`src/rtl/ser_pkg.sv`:
```
// Shared definitions for serializer32: state encoding, default width, counter sizing.
package ser_pkg;

    localparam int SER_WIDTH = 32;

    typedef enum logic [1:0] {
        ST_IDLE   = 2'd0,
        ST_SHIFT  = 2'd1,
        ST_PARITY = 2'd2
    } ser_state_e;

    // Bits needed to count 0..value-1 (value >= 2).
    function automatic int clog2(input int value);
        int r;
        r = 0;
        while ((1 << r) < value) r++;
        return r;
    endfunction

endpackage

```
`src/rtl/serializer32_if.sv`:
```
// Load and serial-stream handshake bundle for serializer32.
interface serializer32_if
    import ser_pkg::*;
#(
    parameter int WIDTH = SER_WIDTH
);
    logic             load_valid;
    logic [WIDTH-1:0] load_data;
    logic             load_ready;
    logic             sdo;
    logic             sdo_valid;
    logic             sdo_ready;
    logic             sdo_last;

    modport master (
        output load_valid, load_data, sdo_ready,
        input  load_ready, sdo, sdo_valid, sdo_last
    );

    modport slave (
        input  load_valid, load_data, sdo_ready,
        output load_ready, sdo, sdo_valid, sdo_last
    );
endinterface

```
`src/rtl/shift_reg_piso.sv`:
```
// Parallel-in serial-out shift register; parallel load wins over shift, zero fill.
module shift_reg_piso #(
    parameter int WIDTH     = 32,
    parameter bit MSB_FIRST = 1'b1
) (
    input  logic             clk,
    input  logic             reset,
    input  logic             load,
    input  logic [WIDTH-1:0] load_data,
    input  logic             shift_en,
    output logic             sout
);
    logic [WIDTH-1:0] sreg_p0;

    always_ff @(posedge clk) begin
        if (reset) begin
            sreg_p0 <= '0;
        end else if (load) begin
            sreg_p0 <= load_data;
        end else if (shift_en) begin
            sreg_p0 <= MSB_FIRST ? {sreg_p0[WIDTH-2:0], 1'b0} : {1'b0, sreg_p0[WIDTH-1:1]};
        end
    end

    assign sout = MSB_FIRST ? sreg_p0[WIDTH-1] : sreg_p0[0];
endmodule

```
`src/rtl/serializer32.sv`:
```
// Word-to-bit-stream transmitter with valid/ready on both sides.
// Define SERIALIZER32_PARITY_EN to append an even-parity beat to every frame.
module serializer32
    import ser_pkg::*;
#(
    parameter int WIDTH     = SER_WIDTH,
    parameter bit MSB_FIRST = 1'b1
) (
    input  logic          clk,
    input  logic          reset,
    serializer32_if.slave bus
);
    localparam int               CNT_W   = clog2(WIDTH);
    localparam logic [CNT_W-1:0] CNT_MAX = CNT_W'(WIDTH - 1);

    ser_state_e       state, state_n;
    logic [CNT_W-1:0] cnt;
    logic             sout;
    logic             final_data;
    logic             frame_done;
    logic             load_ready;
    logic             load_acc;
    logic             shift_en;

    assign final_data = (state == ST_SHIFT) && (cnt == CNT_MAX);
    assign shift_en   = (state == ST_SHIFT) && bus.sdo_ready;

`ifdef SERIALIZER32_PARITY_EN
    logic par_q;
    assign frame_done = (state == ST_PARITY) && bus.sdo_ready;

    always_ff @(posedge clk) begin
        if (reset) begin
            par_q <= 1'b0;
        end else if (load_acc) begin
            par_q <= ^bus.load_data;
        end
    end
`else
    assign frame_done = final_data && bus.sdo_ready;
`endif

    // The final beat completing this cycle frees the register for the next word.
    assign load_ready = (state == ST_IDLE) || frame_done;
    assign load_acc   = bus.load_valid && load_ready;

    always_ff @(posedge clk) begin
        if (reset) begin
            state <= ST_IDLE;
        end else begin
            state <= state_n;
        end
    end

    always_comb begin
        state_n = state;
        case (state)
            ST_IDLE: begin
                if (load_acc) state_n = ST_SHIFT;
            end
            ST_SHIFT: begin
                if (final_data && bus.sdo_ready) begin
`ifdef SERIALIZER32_PARITY_EN
                    state_n = ST_PARITY;
`else
                    state_n = load_acc ? ST_SHIFT : ST_IDLE;
`endif
                end
            end
            ST_PARITY: begin
                if (bus.sdo_ready) state_n = load_acc ? ST_SHIFT : ST_IDLE;
            end
            default: state_n = ST_IDLE;
        endcase
    end

    always_ff @(posedge clk) begin
        if (reset) begin
            cnt <= '0;
        end else if (load_acc) begin
            cnt <= '0;
        end else if (shift_en) begin
            cnt <= (cnt == CNT_MAX) ? '0 : cnt + 1'b1;
        end
    end

    shift_reg_piso #(
        .WIDTH     (WIDTH),
        .MSB_FIRST (MSB_FIRST)
    ) u_sreg (
        .clk       (clk),
        .reset     (reset),
        .load      (load_acc),
        .load_data (bus.load_data),
        .shift_en  (shift_en),
        .sout      (sout)
    );

    always_comb begin
        bus.sdo = 1'b0;
        if (state == ST_SHIFT) begin
            bus.sdo = sout;
        end
`ifdef SERIALIZER32_PARITY_EN
        else if (state == ST_PARITY) begin
            bus.sdo = par_q;
        end
`endif
    end

    assign bus.sdo_valid  = (state != ST_IDLE);
    assign bus.load_ready = load_ready;
`ifdef SERIALIZER32_PARITY_EN
    assign bus.sdo_last   = (state == ST_PARITY);
`else
    assign bus.sdo_last   = final_data;
`endif
endmodule

```
`src/flat_wrapper.sv`:
```
// flat-port wrapper written by rule: the top's interface ports become plain ports
module serializer32_flat import ser_pkg::*;
#(
    parameter int WIDTH     = SER_WIDTH,
    parameter bit MSB_FIRST = 1'b1
)
  (clk, reset, bus_load_valid, bus_load_data, bus_sdo_ready, bus_load_ready, bus_sdo, bus_sdo_valid, bus_sdo_last);
  serializer32_if #(.WIDTH(WIDTH)) bus_i ();
  input  logic clk;
  input  logic reset;
  input wire logic [$bits(bus_i.load_valid)-1:0] bus_load_valid;
  input wire logic [$bits(bus_i.load_data)-1:0] bus_load_data;
  input wire logic [$bits(bus_i.sdo_ready)-1:0] bus_sdo_ready;
  output wire logic [$bits(bus_i.load_ready)-1:0] bus_load_ready;
  output wire logic [$bits(bus_i.sdo)-1:0] bus_sdo;
  output wire logic [$bits(bus_i.sdo_valid)-1:0] bus_sdo_valid;
  output wire logic [$bits(bus_i.sdo_last)-1:0] bus_sdo_last;
  assign bus_i.load_valid = bus_load_valid;
  assign bus_i.load_data = bus_load_data;
  assign bus_i.sdo_ready = bus_sdo_ready;
  assign bus_load_ready = bus_i.load_ready;
  assign bus_sdo = bus_i.sdo;
  assign bus_sdo_valid = bus_i.sdo_valid;
  assign bus_sdo_last = bus_i.sdo_last;
  serializer32 #(.WIDTH(WIDTH), .MSB_FIRST(MSB_FIRST)) u_core (.clk(clk), .reset(reset), .bus(bus_i));
endmodule
```
`config.mk`:
```
export PLATFORM = ihp-sg13g2
export DESIGN_NAME = serializer32_flat
export DESIGN_NICKNAME = d
export VERILOG_FILES = /design/src/rtl/ser_pkg.sv /design/src/rtl/serializer32_if.sv /design/src/rtl/shift_reg_piso.sv /design/src/rtl/serializer32.sv /design/src/flat_wrapper.sv
export SDC_FILE = /design/constraint.sdc
export NUM_CORES = 1
export LEC_CHECK = 0
export BUFFER_PORTS_ARGS = -buffer_cell sg13g2_buf_1
export CORE_MARGIN = 18
export CORE_UTILIZATION = 60
export DETAILED_ROUTE_END_ITERATION = 12
export MAX_ROUTING_LAYER = Metal4
export PLACE_DENSITY = 0.95
export SYNTH_ARGS = -nofsm -noshare
export SYNTH_HDL_FRONTEND = slang
export SYNTH_SLANG_ARGS = --single-unit
export TNS_END_PERCENT = 5
```
`constraint.sdc`:
```
create_clock -name clk -period 2.4 [get_ports clk]
set_clock_uncertainty 0.15 [all_clocks]
set_input_delay 0.48 -clock clk [delete_from_list [all_inputs] [get_ports clk]]
set_output_delay 0.48 -clock clk [all_outputs]
set_load 0.02 [all_outputs]
```
### Yosys cells after proc, flatten, opt, wreduce, memory -nomap -nowiden

Index checks and enable logic that the tools add are counted.
Widths: inputs -> output; s select.

| cells by class | value |
|---|---|
| reductions and logical operators | 10 |
| equality and inequality tests | 6 |
| $add $sub $neg | 1 |
| muxes and demuxes | 9 |

Operator list:

| kind | count |
|---|---|
| $mux 32 | 2 |
| $mux 2 | 3 |
| $pmux 2 s3 | 1 |
| $add 5x1->5 const B | 1 |
| $eq 5x5->1 const B | 1 |
| $mux 5 | 1 |
| $logic_and 1x1->1 | 4 |
| $ne 2x1->1 const B | 2 |
| $reduce_bool 2->1 | 2 |
| $reduce_and 3->1 | 1 |
| $eq 2x1->1 const B | 1 |
| $eq 2x2->1 const B | 1 |
| $logic_not 2->1 | 1 |
| $mux 1 | 2 |
| $ne 2x2->1 const B | 1 |
| $reduce_or 2->1 | 1 |
| $logic_or 1x1->1 | 1 |

| word-level totals | value |
|---|---|
| output and inout bits | 4 |
| logic and storage cells | 29 |
| register bits after elaboration | 39 |

### Logic depth before layout (Yosys ltp)

Gate-level depths: netlist of run 1.

| logic depth | value |
|---|---|
| depth after elaboration | 8 |
| depth in mapped cells | 6 |

### By module

Synthesis of run 1 repeated with hierarchy kept, for this count alone.

| unflattened totals | value |
|---|---|
| cells, all modules | 215 |
| area total of the unflattened synthesis | 3886.4 um^2 |

By module, submodules not included:

| module | cells an instance | times used | area each (um^2) |
|---|---|---|---|
| shift_reg_piso | 176 | 1 | 3256.8 |
| serializer32 | 39 | 1 | 629.6 |

### Least setup slack after synthesis of run 1

OpenSTA, ideal clock, no wires.

| timing path | value |
|---|---|
| path kind | input -> output |
| start point | input bus_sdo_ready |
| end point | output bus_load_ready |
| required time | 1.770 ns |
| slack | 0.844 ns |
| arrival time | 0.926 ns |
| buffers on the path | 1 |
| stages | 3 |
| cells stage by stage | buf_8 nand4_1 o21ai_1 |

| between the ends | value |
|---|---|
| cells in the longest elaborated chain, start to end | 2 |

Ends and longest elaborated chain:

| what | line | RTL |
|---|---|---|
| from (decl) | flat_wrapper.sv:13 | `input wire logic [$bits(bus_i.sdo_ready)-1:0] bus_sdo_ready;` |
| $logic_and 1x1->1 | serializer32.sv:40 | `assign frame_done = final_data && bus.sdo_ready;` |
| $logic_or 1x1->1 | serializer32.sv:44 | `assign load_ready = (state == ST_IDLE) \|\| frame_done;` |
| to (decl) | flat_wrapper.sv:14 | `output wire logic [$bits(bus_i.load_ready)-1:0] bus_load_ready;` |

Every way passes these cells.

### Worst setup path in the final report of run 1

Ends and elaborated chain as after synthesis.

==> impl_metrics.toml, run 1 <==
[layout]
multi_input_area_sq_mm = 0.00112
nNetsFinal = 345
ff_latch_area_sq_mm = 0.00186
area_growth_pct = 17.4
antennaDiodeCount = 0
fill_cells = 278
drive_above_1_share_pct = 3.56

[sta]
setup_viol = 0
drv_fanout = 0
maxSlewViolCount = 0
worst_slew_pin_slew_ns = 0.342
relSlewSlack_pct = 86.4
rsz0062_at_grt = "false"
hold_violations = 0
holdWs_ns = 0.151
fmax_mhz = 591
fin_setup_tns_ns = 0
min_period_over_period_pct = 70.5
min_period_ns = 1.69

[placed_design]
port_buffers = 39
gp_congestion = 0.613
hpwl_mm = 5.01

[power]
cellLeakagePower_uw = 0.119
powerDensity_mw_per_mm2 = 316
p_total_uw = 1320
ir_worst_vdd_mv = 4.70

[detailed_routing]
routed-via-count = 1689
drtIter0Drc = 92
viasPerCell = 5.47
first_pass_iters = 4
ant_nets = 0
wl_per_cell_um = 20.3
drc_errors = 0
routed_wl_mm = 6.29

[synth]
ys_types = 23
yosysSeqAreaShare_pct = 52.2
synth.area.mux_share_pct = 1.07
synth_cells = 220
synthSimpleGateAreaFrac_pct = 5.60
synth_area_sq_mm = 0.00357
synth_seq_cells = 38
synth-compound-area-share_pct = 23.7
synth_warnings = 1
synth_xor_area_share_pct = 1.22
synth_comb_area_leader = "compound AO/OA/AOI/OAI gates"
syn_area_per_cell_sq_um = 16.2

[floorplan]
ios = 40
die-area_sq_mm = 0.0128
die_w_um = 113
row_count = 20
start_util_pct = 61.4
die_h_um = 113
tap_cells = 0
fp.coreArea_sq_mm = 0.00581

[clock_tree]
post_cts_resized = 0
cts.sinks = 38
clock-root-buffer = "buf_4"
clk_pin_slew_worst_paths_ns = 0.04
clk_latency_ns = 0.22
cts_tree = "built"
cts_buffer_depth = 2
htreeDepth = 3
cts_setup_buffers = 0
cts_buffers = 9
ctsHoldBuffers = 0

[run]
cap_violations = 0

[outcome]
outcome = "finished clean"

[critical_path]
cp-start-kind = "primary input"
crit_top_cell = "buf_1"
cp_slowest_stage_delay_ns = 0.20
cp.arrival_ns = 1.06
cp_slowest_cell = "o21ai_1"
required_ns = 1.77
path_cells = "buf_1 > nand4_1 > o21ai_1 > buf_1"
worst-setup-path-type = "primary input to primary output"
crit_fanout = 4
cp-end-kind = "primary output"

[global_routing]
grt_max_degree = 9
globalRouteOverflowTotal = 0
antenna_found_initial = 0
grt_pass1_vias = 1721
grt_usage_pct = 10.1
grt_pass1_wl_mm = 9.97

[worst_hold_path]
worstHoldPathType = "flop to flop"
[report_power, final]
group,switching (uW),internal (uW)
clock,140,140
combinational,69.6,40.7
sequential,18.5,913
total,228,1090
[path summary, 6_finish.rpt]
kind	start	end	slack (ns)	depth (start not counted)
setup / recovery	bus_sdo_ready	bus_load_ready	0.71	4
hold / removal	u_core.u_sreg.sreg_p0[4]$_SDFFE_PP0P_	u_core.u_sreg.sreg_p0[5]$_SDFFE_PP0P_	0.15	2
setup reg to reg	u_core.cnt[0]$_SDFFE_PP0P_	u_core.u_sreg.sreg_p0[18]$_SDFFE_PP0P_	0.99	5
hold reg to reg	u_core.u_sreg.sreg_p0[4]$_SDFFE_PP0P_	u_core.u_sreg.sreg_p0[5]$_SDFFE_PP0P_	0.15	2
[logic make-up (layout without fill, tap and decap cells)]
| group | after synthesis | count (layout) |
|---|---|---|
| DFF | 38 | 38 |
| buffers and inverters | 83 | 135 |
| AOI/OAI and AO/OA | 73 | 73 |
| muxes | 2 | 2 |
| and+or+nand+nor | 20 | 20 |
| xor gates and xnor gates | 3 | 3 |
| other | 1 | 38 |
[cell usage in the layout (no fill, tap or decap)]
cell type / n
inv_1: 69
buf_1: 56
dfrbpq_1: 38
tiehi: 38
o21ai_1: 35
a221oi_1: 33
buf_4: 9
nand4_1: 4
a21oi_1: 4
nand2_1: 3
and2_1: 3
nand3_1: 3
or3_1: 2
nor3_1: 2
xor2_1: 2
and4_1: 1
and3_1: 1
nand2b_1: 1
mux2_2: 1
mux2_1: 1
a22oi_1: 1
xnor2_1: 1
buf_2: 1
[synthesized netlist by cell type, drive strengths merged]
master	number	area, sq um
tiehi	1	7.26
inv	67	365
buf	16	207
a21oi	4	36.3
a22oi	1	10.8
nand2b	1	9.07
dfrbpq	38	1860
a221oi	33	479
mux2	2	38.1
nand3	3	27.2
and2	3	27.2
and3	1	12.7
o21ai	35	318
or3	2	25.4
and4	1	14.5
nor3	2	18.1
nand4	4	43.5
nand2	3	21.8
xor2	2	29.0
xnor2	1	14.5
[layout make-up]
| type | instances | area share (%) |
|---|---|---|
| sequential | 38 | 44.5 |
| multi-input combinational | 98 | 26.9 |
| timing repair buffer | 57 | 9.93 |
| inverter | 67 | 8.72 |
| tie | 38 | 6.59 |
| clock buffer | 9 | 3.12 |
| clock inverter | 2 | 0.260 |
[flip-flops by register name, indices dropped and copies added, names as in the netlist]
name	cells
u_core.u_sreg.sreg_p0	32
u_core.state	1
u_core.cnt	5
[through the flow]
step                util [%]  cell area [sq um]  std cells  setup slack [ns]
floorplan                  -               3830        257             0.844
global placement        69.6               4040        298             0.688
detailed placement      69.6               4040        298             0.607
CTS                     72.1               4180        309             0.708
global route            72.1               4180        309             0.623
finish                  72.1               4180        309             0.708
[critical path, delay by kind of cell]
kind,cells,cell delay [ns]
buffers and inverters,2,0.26
AO/OA/AOI/OAI,1,0.20
AND/OR/NAND/NOR,1,0.13
[per-layer routing]
metal	global-route usage [%]	vias up	routed length (um)
Metal5	-	-	0
Metal3	10.5	46	2640
Metal1	-	915	-
Metal2	19.8	728	3450
Metal4	0	0	194
No activity file was read; power rests on OpenSTA's default activity.
==> inputs of run 2 (changes only) <==
- ABC_AREA: unset -> 1
- CORE_UTILIZATION: 60 -> 57
- PLACE_DENSITY: 0.95 -> 0.9
- clock period: 2.4 -> 1.7 ns (I/O delays scaled with it)
==> impl_metrics.toml, run 2 <==
[floorplan]
die_h_um = 121
die_w_um = 121
row_count = 22
die-area_sq_mm = 0.0146
start_util_pct = 58.4
tap_cells = 0
ios = 40
fp.coreArea_sq_mm = 0.00703

[clock_tree]
cts.sinks = 38
clk_pin_slew_worst_paths_ns = 0.04
cts_setup_buffers = 0
cts_buffers = 9
htreeDepth = 3
cts_tree = "built"
cts_buffer_depth = 2
post_cts_resized = 0
clock-root-buffer = "buf_4"
ctsHoldBuffers = 0
clk_latency_ns = 0.22

[detailed_routing]
wl_per_cell_um = 17.3
ant_nets = 0
routed-via-count = 2015
drtIter0Drc = 126
viasPerCell = 4.98
drc_errors = 0
first_pass_iters = 4
routed_wl_mm = 6.99

[synth]
synth_top_cell_area_share_pct = 45.4
ys.flop_type = "dfrbpq_1"
synth_warnings = 1
yosysMostFrequentCell = "nand2_1"
synth_area_sq_mm = 0.00410
ys_types = 19
synth_seq_cells = 38
yosys.area.top_type = "dfrbpq_1"
synth_cells = 311
synth_commonest_cells = "nand2_1 (68), nor2b_1 (64), dfrbpq_1 (38)"
syn_area_per_cell_sq_um = 13.2
yosysSeqAreaShare_pct = 45.4
synth.area.top_cells = "dfrbpq_1 (45%), nor2b_1 (14%), nand2_1 (12%)"

[power]
seq_power_share_pct = 66.8
switching_share_pct = 18.3
switchingPower_uw = 362
ir_worst_vdd_mv = 2.34
clockPowerShare_pct = 20.0
powerDensity_mw_per_mm2 = 410
p_total_uw = 1970
combinationalPowerShare_pct = 13.2
cellLeakagePower_uw = 0.158
p_int_uw = 1610

[critical_path]
worst-setup-path-type = "flop to primary output"
cp.arrival_ns = 1.05
cp_slowest_cell = "dfrbpq_1"
r2r_cells = 9
path_delay_family = "simple AND/OR/NAND/NOR gates"
path_buf_inv = 2
path_cells = "nand2_1 > nor2b_1 > nand3_1 > nand2_2 > buf_1 > buf_1"
cp.depth = 6
cp_slowest_stage_delay_ns = 0.21
rr_endpoint = "u_core.u_sreg.sreg_p0[17]$_SDFFE_PP0P_"
crit_top_cell = "buf_1"
cp-start-kind = "flop"
r2r_setup_slack_ns = 0.31
cp-end-kind = "primary output"
crit_fanout = 7
r2r-start = "u_core.cnt[1]$_SDFFE_PP0P_"
required_ns = 1.21

[outcome]
outcome = "finished clean"

[placed_design]
port_buffers = 39
hpwl_mm = 5.55
placed_area_sq_mm = 0.00466
gp_congestion = 0.573
dp_slack_ns = 0.193

[sta]
holdWs_ns = 0.162
hold_violations = 0
drv_fanout = 0
worst_slew_pin_slew_ns = 0.186
fmax_mhz = 649
fin_setup_tns_ns = 0
relSlewSlack_pct = 92.6
postLayoutSetupSlackWorst_ns = 0.159
rsz0062_at_grt = "false"
min_period_ns = 1.54
maxSlewViolCount = 0
setup_viol = 0
min_period_over_period_pct = 90.7

[layout]
drive_above_1_share_pct = 2.96
top_regs = "u_core.u_sreg.sreg_p0 (32), u_core.cnt (5), u_core.state (1)"
largest_reg_flops = 32
finalInstanceArea_sq_mm = 0.00480
area_growth_pct = 17.0
layout_common_cells = "nand2_1 (68), buf_1 (67), nor2b_1 (64)"
antennaDiodeCount = 0
nNetsFinal = 441
fill_cells = 359
largest_register = "u_core.u_sreg.sreg_p0"
final_common_cell = "nand2_1"

[global_routing]
grt_pass1_wl_mm = 11.8
grt_max_degree = 9
grt_pass1_vias = 2052
grt_usage_pct = 10.0
globalRouteOverflowTotal = 0
antenna_found_initial = 0

[worst_hold_path]
min_from = "u_core.u_sreg.sreg_p0[0]$_SDFFE_PP0P_"
worstHoldPathType = "flop to flop"
holdPathEnd = "u_core.u_sreg.sreg_p0[0]$_SDFFE_PP0P_"
worstHoldPathCells = 2

[run]
cap_violations = 0
[run 2: layout make-up]
cell class | count | area, sq um | area share [%]
Clock inverter | 2 | 10.9 | 0.227
Tie cell | 38 | 276 | 5.74
Inverter | 36 | 196 | 4.08
Timing Repair Buffer | 67 | 486 | 10.1
Clock buffer | 9 | 131 | 2.72
Multi-Input combinational cell | 215 | 1840 | 38.3
Sequential cell | 38 | 1860 | 38.8
[run 2: how the worst max path moves through the flow]
stage	startpoint	endpoint	slack [ns]
6_report	u_core.cnt[1]$_SDFFE_PP0P_	bus_load_ready	0.16
2_1_floorplan	bus_load_valid	u_core.u_sreg.sreg_p0[11]$_SDFFE_PP0P_	0.49
3_3_place_gp	bus_load_valid	u_core.u_sreg.sreg_p0[19]$_SDFFE_PP0P_	0.25
4_1_cts	u_core.cnt[1]$_SDFFE_PP0P_	bus_load_ready	0.13
5_1_grt	u_core.cnt[1]$_SDFFE_PP0P_	bus_load_ready	0.005
3_5_place_dp	bus_load_valid	u_core.u_sreg.sreg_p0[18]$_SDFFE_PP0P_	0.19
[run 2: kinds of logic after synthesis]
family	after synthesis	share of synthesized area (%)
buf+inv	57	9.59
xor+xnor	1	0.354
compound gates	35	7.74
simple gates	179	36.8
flops	38	45.4
other cells	1	0.177
[run 2: per-layer routing]
metal   vias up  wire length, um  GRT usage [%]
Metal3       46             2940           10.6
Metal2      831             3810           19.2
Metal4        0              250              0
Metal1     1138                -              -
Metal5        -                0              -
[run 2: stage by stage]
stage               cells  util (%)
floorplan             348         -
global route          405      68.4
global placement      394      66.3
CTS                   405      68.4
detailed placement    394      66.3
finish                405      68.4
[run 2: power by group through the flow]
| stage | Clock [uW] | Sequential, uW | Combinational, uW |
|---|---|---|---|
| 5_1_grt | 441 | 1320 | 299 |
| 3_5_place_dp | 0 | 1330 | 258 |
| 3_3_place_gp | 0 | 1330 | 250 |
| 6_report | 394 | 1320 | 261 |
| 2_1_floorplan | 0 | 1320 | 199 |
| 4_1_cts | 407 | 1320 | 260 |
[run 2: worst reg2reg max path, stage delays in order (launching register included)]
cell	delay [ns]
dfrbpq_1	0.21
nand2_1	0.07
nor2b_1	0.09
nand3_1	0.10
nand2_2	0.10
nand2_2	0.15
buf_1	0.18
nand2_1	0.06
nor2b_1	0.12
nor2b_1	0.05
==> inputs of run 3 (changes only) <==
- CELL_PAD_IN_SITES_DETAIL_PLACEMENT: unset -> 0
- CELL_PAD_IN_SITES_GLOBAL_PLACEMENT: unset -> 2
- CORE_UTILIZATION: 57 -> 35
- PLACE_DENSITY: 0.9 -> 0.89
==> impl_metrics.toml, run 3 (synthesis results as in run 2) <==
[detailed_routing]
wl_per_cell_um = 18.0
first_pass_iters = 4
viasPerCell = 4.88
drc_errors = 0
ant_nets = 0
wl_metal3_mm = 3.23
routed-via-count = 1967
drtIter0Drc = 112
wl_metal4_um = 67
wl_metal2_mm = 3.96
routed_wl_mm = 7.26

[critical_path]
crit_end = "u_core.u_sreg.sreg_p0[29]$_SDFFE_PP0P_"
r2r_setup_slack_ns = 0.21
cp.arrival_ns = 1.44
path_delay_family = "simple AND/OR/NAND/NOR gates"
rr_endpoint = "u_core.u_sreg.sreg_p0[29]$_SDFFE_PP0P_"
crit_top_cell = "nor2b_1"
cp_slowest_stage_delay_ns = 0.21
cp_slowest_cell = "dfrbpq_1"
setup.worst_path.start = "u_core.cnt[1]$_SDFFE_PP0P_"
crit_fanout = 8
r2r-start = "u_core.cnt[1]$_SDFFE_PP0P_"
cp-end-kind = "flop"
cp-start-kind = "flop"
path_buf_inv = 2
worst-setup-path-type = "flop to flop"
r2r_cells = 10
path_cells = "nand2_1 > nor2b_1 > nand3_1 > nand2_2 > buf_1 > buf_1 > nand3_1 > nand2_1 > nor2b_1 > nor2b_1"
cp.depth = 10
required_ns = 1.66

[layout]
nNetsFinal = 439
area_growth_pct = 16.7
final_common_cell = "nand2_1"
largest_register = "u_core.u_sreg.sreg_p0"
stdcell_count = 403
layout_common_cells = "nand2_1 (68), buf_1 (65), nor2b_1 (64)"
top_regs = "u_core.u_sreg.sreg_p0 (32), u_core.cnt (5), u_core.state (1)"
drive_above_1_share_pct = 2.98
finalInstanceArea_sq_mm = 0.00479
antennaDiodeCount = 0
largest_reg_flops = 32

[clock_tree]
clock-root-buffer = "buf_4"
post_cts_resized = 0
clk_latency_ns = 0.22
cts_tree = "built"
ctsHoldBuffers = 0
cts_buffers = 9
htreeDepth = 3
cts_buffer_depth = 2
clk_pin_slew_worst_paths_ns = 0.04
cts.sinks = 38
cts_setup_buffers = 0

[worst_hold_path]
worstHoldPathType = "flop to flop"

[floorplan]
tap_cells = 0
fp.coreArea_sq_mm = 0.0114
die_h_um = 144
die_w_um = 144
die-area_sq_mm = 0.0208
ios = 40
start_util_pct = 35.9
row_count = 28

[placed_design]
port_buffers = 39
hpwl_mm = 5.71
dp_slack_ns = 0.113
dpl.cell_count = 392
gp_congestion = 0.590
placed_area_sq_mm = 0.00465

[run]
cap_violations = 0

[sta]
fin_setup_tns_ns = 0
rsz0062_at_grt = "false"
min_period_over_period_pct = 87.6
hold_violations = 0
drv_fanout = 0
min_period_ns = 1.49
worst_slew_pin_slew_ns = 0.259
fmax_mhz = 672
holdWs_ns = 0.157
setup_viol = 0
relSlewSlack_pct = 89.7
postLayoutSetupSlackWorst_ns = 0.211
maxSlewViolCount = 0

[global_routing]
grt_pass1_wl_mm = 12.2
globalRouteOverflowTotal = 0
antenna_found_initial = 0
grt_usage_pct = 6.99
grt_max_degree = 9
grt_pass1_vias = 2147

[outcome]
outcome = "finished clean"

[power]
ir_worst_vdd_mv = 4.43
powerDensity_mw_per_mm2 = 412
cellLeakagePower_uw = 0.419
## run 3: report_power, final
part / total (uW) / internal (uW) / switching (uW)
clock network: 401 / 197 / 203
registers: 1320 / 1290 / 22.3
logic: 258 / 118 / 141
## run 3: layout make-up
type / instances / area [sq um]
fillers: 773 / 6640
clock buffers: 9 / 131
tie cells: 38 / 276
repair buffers: 65 / 472
flip-flops and latches: 38 / 1860
clock inverters: 2 / 10.9
inverters: 36 / 196
multi-input cells: 215 / 1840
## run 3: worst min-delay path by stage
stage	start	to	slack [ns]	cells after the start
floorplan	u_core.cnt[0]$_SDFFE_PP0P_	u_core.cnt[0]$_SDFFE_PP0P_	0.13	2
global placement	u_core.cnt[0]$_SDFFE_PP0P_	u_core.cnt[0]$_SDFFE_PP0P_	0.14	2
detailed placement	u_core.cnt[0]$_SDFFE_PP0P_	u_core.cnt[0]$_SDFFE_PP0P_	0.15	2
CTS	u_core.cnt[0]$_SDFFE_PP0P_	u_core.cnt[0]$_SDFFE_PP0P_	0.16	2
global route	bus_load_data[0]	u_core.u_sreg.sreg_p0[0]$_SDFFE_PP0P_	0.17	3
finish	u_core.cnt[0]$_SDFFE_PP0P_	u_core.cnt[0]$_SDFFE_PP0P_	0.16	2
## run 3: worst reg2reg max path, stage by stage, from the launching register on
cell and delay [ns]:
dfrbpq_1 0.21, nand2_1 0.06, nor2b_1 0.09, nand3_1 0.10
nand2_2 0.12, buf_1 0.20, buf_1 0.19, nand3_1 0.12
nand2_1 0.06, nor2b_1 0.04, nor2b_1 0.04
## run 3: per-stage QoR
stage               utilization, %  power (uW)
floorplan                        -        1520
global placement              40.7        1590
detailed placement            40.7        1590
CTS                           41.9        2000
global route                  41.9        2070
finish                        41.9        1970
## run 3: metal layers
layer / share of wire [%] / GRT usage, % / vias up
Metal5: 0 / - / -
Metal4: 0.92 / 0 / 0
Metal3: 44 / 8.07 / 19
Metal2: 55 / 12.6 / 808
Metal1: - / - / 1140
